## src/rtl/soc_img_pkg.sv

```systemverilog
// Shared image-pipeline definitions.
// Pixel format is packed {R,G,B}, 8 bits per channel, R in the top byte.
package soc_img_pkg;
  localparam int PIX_W = 24;
  localparam int CH_W  = 8;

  // channel slice positions within a pixel word
  localparam int R_LSB = 16;
  localparam int G_LSB = 8;
  localparam int B_LSB = 0;

  // default frame geometry
  localparam int DEF_WIDTH  = 32;
  localparam int DEF_HEIGHT = 32;

  typedef struct packed {
    logic [CH_W-1:0] r;
    logic [CH_W-1:0] g;
    logic [CH_W-1:0] b;
  } pix_t;
endpackage

```

## src/rtl/line_mem.sv

```systemverilog
// Single-port line memory, DEPTH x PIX_W.
// Read is combinational at addr, write lands on the rising edge, so a
// read and a write to the same index in one cycle returns the old word.
// Contents are intentionally not reset.
//   clk   : clock
//   we    : write enable
//   addr  : read/write index
//   wdata : word to write
//   rdata : word currently stored at addr
module line_mem
  import soc_img_pkg::*;
#(
  parameter int DEPTH = DEF_WIDTH,
  parameter int AW    = $clog2(DEPTH)
) (
  input  logic             clk,
  input  logic             we,
  input  logic [AW-1:0]    addr,
  input  logic [PIX_W-1:0] wdata,
  output logic [PIX_W-1:0] rdata
);
  logic [PIX_W-1:0] mem [DEPTH];

  assign rdata = mem[addr];

  always_ff @(posedge clk)
    if (we) mem[addr] <= wdata;
endmodule

```

## src/rtl/line_buffer_3x3.sv

```systemverilog
// 3x3 line buffer: buffers two previous rows of a raster pixel stream and
// presents a 3x3 tap window after each accepted pixel.
//   clk, rstb        : clock, async active-low reset
//   pix_data/valid   : upstream pixel stream, pix_ready is the accept strobe
//   in_data_1..9     : window taps, row-major, 1 = (r-2,c-2), 9 = (r,c)
//   buf_valid        : taps valid, held until win_ready
//   in_row2_cond     : taps form a full in-image window (r>=2, c>=2)
//   win_ready        : downstream consume
//   frame_end        : pulse the cycle after the last frame pixel is taken
module line_buffer_3x3
  import soc_img_pkg::*;
#(
  parameter int WIDTH       = DEF_WIDTH,
  parameter int HEIGHT      = DEF_HEIGHT,
  parameter int KERNEL_SIZE = 3
) (
  input  logic             clk,
  input  logic             rstb,
  input  logic [PIX_W-1:0] pix_data,
  input  logic             pix_valid,
  output logic             pix_ready,
  output logic [PIX_W-1:0] in_data_1,
  output logic [PIX_W-1:0] in_data_2,
  output logic [PIX_W-1:0] in_data_3,
  output logic [PIX_W-1:0] in_data_4,
  output logic [PIX_W-1:0] in_data_5,
  output logic [PIX_W-1:0] in_data_6,
  output logic [PIX_W-1:0] in_data_7,
  output logic [PIX_W-1:0] in_data_8,
  output logic [PIX_W-1:0] in_data_9,
  output logic             buf_valid,
  output logic             in_row2_cond,
  input  logic             win_ready,
  output logic             frame_end
);
  localparam int K     = KERNEL_SIZE;
  localparam int NL    = K - 1;            // number of line memories
  localparam int COL_W = $clog2(WIDTH);
  localparam int ROW_W = $clog2(HEIGHT);

  logic             acc;
  logic [COL_W-1:0] col;
  logic [ROW_W-1:0] row;
  logic             col_last, row_last;

  // line 0 holds row r-1, line 1 holds row r-2
  logic [NL-1:0][PIX_W-1:0]       line_rd, line_wr;
  logic [K-1:0][PIX_W-1:0]        new_col;   // [0] = top, [K-1] = bottom
  logic [K-1:0][K-1:0][PIX_W-1:0] taps;      // [row][col], [0][0] = top-left

  // single output register, no skid: downstream consume frees the slot
  assign pix_ready = !buf_valid || win_ready;
  assign acc       = pix_valid && pix_ready;
  assign col_last  = (col == COL_W'(WIDTH - 1));
  assign row_last  = (row == ROW_W'(HEIGHT - 1));

  // line memories cascade: pixel -> line 0 -> line 1, all at index col
  for (genvar i = 0; i < NL; i++) begin : g_line
    if (i == 0) begin : g_first
      assign line_wr[i] = pix_data;
    end else begin : g_next
      assign line_wr[i] = line_rd[i-1];
    end
    line_mem #(.DEPTH(WIDTH), .AW(COL_W)) u_line (
      .clk  (clk),
      .we   (acc),
      .addr (col),
      .wdata(line_wr[i]),
      .rdata(line_rd[i])
    );
  end

  // incoming column, oldest row on top
  for (genvar k = 0; k < K; k++) begin : g_col
    if (k == K - 1) begin : g_bot
      assign new_col[k] = pix_data;
    end else begin : g_mem
      assign new_col[k] = line_rd[K-2-k];
    end
  end

  always_ff @(posedge clk or negedge rstb)
    if (!rstb) begin
      col <= '0;
      row <= '0;
    end else if (acc) begin
      if (col_last) begin
        col <= '0;
        row <= row_last ? '0 : row + 1'b1;
      end else begin
        col <= col + 1'b1;
      end
    end

  // tap array shifts left, new column enters on the right
  always_ff @(posedge clk or negedge rstb)
    if (!rstb) begin
      taps <= '0;
    end else if (acc) begin
      for (int r = 0; r < K; r++) begin
        for (int c = 0; c < K - 1; c++) taps[r][c] <= taps[r][c+1];
        taps[r][K-1] <= new_col[r];
      end
    end

  always_ff @(posedge clk or negedge rstb)
    if (!rstb) begin
      buf_valid    <= 1'b0;
      in_row2_cond <= 1'b0;
      frame_end    <= 1'b0;
    end else begin
      frame_end <= acc && col_last && row_last;
      if (acc) begin
        buf_valid    <= 1'b1;
        // pre-increment position of the pixel just taken
        in_row2_cond <= (row >= ROW_W'(K - 1)) && (col >= COL_W'(K - 1));
      end else if (win_ready) begin
        buf_valid <= 1'b0;
      end
    end

  assign in_data_1 = taps[0][0];
  assign in_data_2 = taps[0][1];
  assign in_data_3 = taps[0][2];
  assign in_data_4 = taps[1][0];
  assign in_data_5 = taps[1][1];
  assign in_data_6 = taps[1][2];
  assign in_data_7 = taps[2][0];
  assign in_data_8 = taps[2][1];
  assign in_data_9 = taps[2][2];
endmodule
```

## config.mk

```make
export PLATFORM = asap7
export DESIGN_NAME = line_buffer_3x3
export DESIGN_NICKNAME = d
export VERILOG_FILES = /design/src/rtl/soc_img_pkg.sv /design/src/rtl/line_mem.sv /design/src/rtl/line_buffer_3x3.sv
export SDC_FILE = /design/constraint.sdc
export NUM_CORES = 2
export LEC_CHECK = 0
export ABC_AREA = 1
export BUFFER_PORTS_ARGS = -buffer_cell BUFx2_ASAP7_75t_R
export CORE_AREA = 2 2 53.3 53.5
export CORNER = BC
export CTS_BUF_LIST = BUFx4_ASAP7_75t_R BUFx8_ASAP7_75t_R BUFx16f_ASAP7_75t_R
export DETAILED_ROUTE_END_ITERATION = 7
export DIE_AREA = 0 0 55.3 55.5
export PLACE_DENSITY = 0.77
export SETUP_SLACK_MARGIN = 30.0
export SYNTH_ARGS = -nofsm -noshare
export SYNTH_HDL_FRONTEND = slang
export SYNTH_SLANG_ARGS = --single-unit
```

## constraint.sdc

```tcl
# times in ps, capacitances in fF
create_clock -name clk -period 300 [get_ports clk]
set_input_delay 0 -clock clk [delete_from_list [all_inputs] [get_ports clk]]
set_output_delay 0 -clock clk [all_outputs]
set_load 1 [all_outputs]
```

# Yosys cells after proc, flatten, opt, wreduce, memory -nomap -nowiden
# Memory sizes are Yosys's and may differ from the RTL's. A register that Yosys moved wholly into a read port is not among the register bits.
# Index checks and enable logic that the tools add are counted.
[classes]
n_addsub = 2
n_mul = 0
div = 0
magnitude_cmp = 2
n_eq_ne = 2
shifts = 0
muxes = 6
bitwise_logic = 0
reduce_logical = 9
[ops]
columns = ["op", "count"]
rows = [
  ["5-bit by 1-bit adder with 5-bit output, second input constant", 2],
  ["5-bit equality test, second input constant", 2],
  ["5-bit by 2-bit >= comparator with 1-bit output, second input constant", 2],
  ["5-bit two-way mux", 2],
  ["1-bit logical AND", 4],
  ["1-bit two-way mux", 4],
  ["1-bit logical NOT", 2],
  ["2-bit AND reduction", 1],
  ["2-bit nonzero test", 1],
  ["1-bit logical OR", 1],
]
[word_totals]
regBits = 205
latchBits = 0
mem_bits_rw = 1536
mem_bits_ro = 0
out_inout_bits = 220
memories = 2
[mem_list]
columns = ["name", "depth", "width", "read_ports", "rd_clocked_by_memory_dff", "write_ports", "line", "rtl"]
rows = [
  ["g_line[0].u_line.mem", 32, 24, 1, 0, 1, "line_mem.sv:22", "logic [PIX_W-1:0] mem [DEPTH];"],
  ["g_line[1].u_line.mem", 32, 24, 1, 1, 1, "line_mem.sv:22", ""],
]

# Logic depth before layout (Yosys ltp)
[depth]
word_depth = 5
depth_mapped = 13
mapped_depth_nobuf = 8

# Modules after synthesis
# A second synthesis with hierarchy kept.
[hier_totals]
cells_unflattened = 11026
hier_area_um2 = 1309.415
[modules_own_cells]
columns = ["module", "instances", "cells_each", "area_per_inst_um2", "seq_area_each_um2"]
rows = [
  ["line_mem", 2, 5022, 583.069, 223.949],
  ["line_buffer_3x3", 1, 982, 143.278, 86.809],
]

# Worst setup path before layout
# OpenSTA, ideal clock, no wires.
[synth_timing]
path_kind = "register -> register"
start = "register col[3]"
end = "memory g_line[1].u_line.mem[19][17]"
setup_ps = 15.4
t_arrival_ps = 231.1
required_time_ps = 284.6
setup_slack_ps = 53.5
path_stages_with_launch = 10
n_path_buf = 2
path_cell_list = "DFFASRHQNx1 INVx1 NOR2x1 NAND2x2 BUFx3 NOR2x2 INVx2 BUFx3 NAND2x1 NAND2x2"
[synth_between]
elab_chain_len = 1
[synth_rtl]
columns = ["element", "line", "rtl"]
rows = [
  ["start, declared", "line_buffer_3x3.sv:42", "logic [COL_W-1:0] col;"],
  ["start signal, assigned", "line_buffer_3x3.sv:91", "col <= col + 1'b1;"],
  ["memory 32 x 24 bit", "-", ""],
  ["end, declared", "line_mem.sv:22", ""],
]
# Several ways; a longest one is shown, not always the timed one.

# Worst setup path after layout
[layout_timing]
start = "register col[0]"
end = "memory g_line[0].u_line.mem[3][0]"
[layout_rtl]
columns = ["element", "line"]
rows = [
  ["end, declared", "line_mem.sv:22"],
]
# No word-level cell before the write port.

==> metrics.md <==
| Metric | Value |
|---|---|
| Status | finished with violations |
| Failing checks | setup timing |
| Initial DRC Count | 1699 |
| Fin area | 1450 um2 |
| Required time worst endpoint | 367 ps |
| Data arrival time of the critical path | around 400 ps |
| Cts bufs inserted | 89 |
| Top-area cell type share of the netlist area | 33.6% |
| Clock skew | approximately 14 ps |
| Slew HR | 15.2% |
| Post-synthesis sequential area ratio | around two fifths |
| # clock sinks | 1765 |
| FMAX | 2950 MHz |
| Synthesized-area fraction occupied by ao, oa, aoi and oai cells | 25.1% |
| Clk buf depth | 3 |
| RSZ-0062 raised after global routing | yes |
| Fin nets | 11200 |
| Synth top area cells | DFFHQNx1 34%, NAND2x1 12%, NOR2x1 12%, OAI21x1 11%, AO21x1 7.6% |
| CP dominant cell by count | BUFx6f |
| Core ar. | 2630 um2 |
| Switching share of power | 44.1% |
| Total Wirelength | 35400 um |
| R2R cell count | 10 |
| Slew @ Worst Pin | 271 ps |
| Internal power | 29.4 mW |
| Area Overhead vs Synth | 8.63% |
| CP max FO | 57 |
| Die width | roughly 55 um |
| Cell count after synthesis | 10600 |
| Cell variety after synth | 31 |
| Largest net degree at the start of global routing | just over 80 |
| Adder-cell area share of the yosys netlist | 0% |
| Power share of the combinational group | 53.5% |
| Reg power frac | around 34% |
| Worst R2R Setup Slack | -39 ps |
| Crit-path cells | BUFx6f -> BUFx6f -> BUFx6f -> NOR2x2 -> NAND2x2 -> BUFx6f -> NOR2x2 -> BUFx24 -> NOR2x1 -> AO21x1 |
| CTS Root Cell | BUFx16f |
| R2r endpoint | g_line[0].u_line.mem[3][0] |
| Worst skew pair latency | between 80 and 90 ps |
| Final setup fails | 17 |
| XOR/XNOR Fraction of Synth Area | 0.0963% |
| CP endpoint kind | flip-flop |
| Crit Path Class | flip-flop to flip-flop |
| Wire per inst | 3.00 um |
| Grt ovf | 0 |
| Slew Limit Fails | 0 |
| TritonCTS clock tree | done |
| Final Hold Vio Count | 0 |
| Total vias in the final route | 94200 |
| Vias in the first global route | 83100 |
| Final Cycle Share | 113% |
| Hold Crit Class | primary input to async pin |
| H-tree depth | 3 |
| Leak pwr | 888 nW |
| P_sw | 23.1 mW |
| Post-Syn Area | 1330 um2 |
| DRC violation count after routing | 0 |
| Combinational family with the most area after synthesis | simple AND/OR/NAND/NOR gates |
| Worst Setup Slack, final | -38.8 ps |
| FF-to-FF Start | col[0] |
| Syn Area/Cell | about 0.13 um2 |
| Final GP Congestion | 0.607 |
| DRT antenna net count | 0 |
| Max stage delay cell, worst path | DFFASRHQNx1 |
| N_diodes | 0 |
| Fin crit period | between 300 and 400 ps |
| CP startpoint | col[0] |
| CP Launch Type | flip-flop |
| Total track usage | 13.3% |
| Row count | 190 |
| Dpl cell area | 1380 um2 |
| Detailed Routing Iterations Pass 1 | 5 |
| Hold slack | around 11 ps |
| Crit-path max cell delay | approximately 43 ps |
| Clock Pin Slew Worst Setup and Hold Paths | 15 ps |
| Post-synthesis simple-gate area fraction | about a quarter |
| Max-Cap Viols | 0 |
| Synth Warn # | 1 |
| Die area | 3070 um2 |
| First-pass GRT wire length | 51100 um |
| Starting Density | between 50% and 60% |
| PwrDens | 36300 nW/um2 |
| Cell taking the most area after synthesis | DFFHQNx1 |
| Seq cells post-synth | between 1500 and 2000 |
| Clk pwr share | about an eighth |
| CP top delay family | buffers and inverters |
| Detailed placement HPWL | between 20000 and 25000 um |
| Crit path buffers/inverters | 5 |
| VDD IR-drop max | between 0.01 and 0.015 V |
| I/O pin count | 248 |
| IO buf count | approximately 250 |
| Chip height | 55.5 um |
| DR vias/cell | 7.99 |
| Layout cell share with drive strength beyond 1 | approximately 14% |
[metrics by stage]
| step | utilization (%) | TNS (ps) | power (mW) | setup WS [ps] | instances |
|---|---|---|---|---|---|
| after floorplan | - | 0 | 39.9 | 53.5 | 10800 |
| after global placement | 52.4 | 0 | 44.2 | 9.11 | 11400 |
| after detailed placement | 52.4 | 0 | 44.5 | 6.91 | 11400 |
| after CTS | 54.7 | 0 | 51.6 | 27.5 | 11700 |
| after global routing | 55.0 | -612 | 53.8 | -48.6 | 11800 |
| final | 55.0 | -425 | 52.5 | -38.8 | 11800 |
[what timing repair did]
item	4_1_cts	5_1_grt
gates resized for setup	132	90
setup endpoints to repair	1135	1096
hold endpoints to repair	1068	0
hold buffers	124	0
setup buffers	34	41
pin swaps	18	31
gates cloned	11	12
[registers in the layout (all words and copies together), names as in the netlist]
signal and count:
g_line.u_line.mem 1536, in_data_1 24, in_data_2 24, in_data_3 24, in_data_4 24, in_data_5 24, in_data_6 24, in_data_7 24
in_data_8 24, in_data_9 24, col 5, row 5, buf_valid 1, frame_end 1, in_row2_cond 1
[tightest hold or removal path: stages]
cell	delay (ps)
BUFx2	10
BUFx2	11
BUFx2	12
BUFx5	14
BUFx2	12
BUFx2	60
[synthesized netlist by cell type (all sizes together)]
library cell     n
AOI22          144
AOI211          24
INV            932
OR2             96
DFFASRHQN      229
OAI21         1297
AND3            21
XOR2             8
DFFHQN        1536
TIEHI            1
AOI21          480
AND2            11
NOR2          1841
OA21             2
AO21          1158
BUF            885
NOR3            25
NAND2         1929
OR4              1
[layout by cell type, fill, tap and decap left out, types with 4 or more instances in the layout]
cell type / instances
INVx3: 18
BUFx8: 12
NAND2x1: 1872
XOR2x2: 8
INVx1: 898
BUFx6f: 277
BUFx4: 14
AND3x2: 16
NOR2x2: 48
BUFx2: 372
NAND2x2: 57
NOR3x1: 25
DFFHQNx1: 1536
BUFx16f: 99
BUFx12f: 30
OAI21x1: 1297
TIEHIx1: 229
AND2x2: 7
AND3x4: 4
INVx2: 45
BUFx4f: 36
AOI211x1: 24
AOI22x1: 144
AOI21x1: 480
OR2x2: 96
BUFx24: 9
AO21x1: 1158
INVx8: 4
DFFASRHQNx1: 229
BUFx3: 359
INVx5: 7
NOR2x1: 1793
[routing by layer]
layer	GRT usage (%)	share of wire, %	routed length [um]
M2	30.2	32	11400
M3	27.4	49	17200
M4	5.00	16	5720
M5	2.23	2.8	975
M6	0.00396	0.057	20
M7	0.0716	0.059	21
[kinds of logic after synthesis]
family | after synthesis
other cells | 1
flops | 1765
simple gates | 3924
buf+inv | 1817
compound gates | 3105
xor+xnor | 8
[worst max-delay path by stage]
| stage | end | slack, ps | cells past startpoint |
|---|---|---|---|
| final | g_line[0].u_line.mem[3][0] | -39 | 10 |
| after global routing | g_line[0].u_line.mem[3][4] | -49 | 10 |
| after CTS | g_line[1].u_line.mem[19][9] | 28 | 12 |
| after detailed placement | g_line[1].u_line.mem[15][17] | 7 | 10 |
| after global placement | g_line[1].u_line.mem[15][17] | 9 | 10 |
| after floorplan | g_line[1].u_line.mem[19][17] | 54 | 9 |
[power groups by stage]
stage / Clock (mW) / Sequential (mW) / Combinational, mW
3_5_place_dp: 0 / 18.1 / 26.4
4_1_cts: 6.58 / 17.8 / 27.3
2_1_floorplan: 0 / 17.8 / 22.1
5_1_grt: 6.83 / 18.0 / 29.0
6_report: 6.61 / 17.8 / 28.1
3_3_place_gp: 0 / 18.0 / 26.2
[layout make-up]
class / count / area [um2]
tie: 229 / 10.0
fill: 12300 / 1180
timing repair buffer: 1095 / 117
sequential: 1765 / 535
clock buffer: 118 / 33.7
multi-input combinational: 7037 / 687
tap: 572 / 16.7
clock inverter: 50 / 5.66
inverter: 932 / 41.5
No activity file was read; power rests on OpenSTA's default activity.
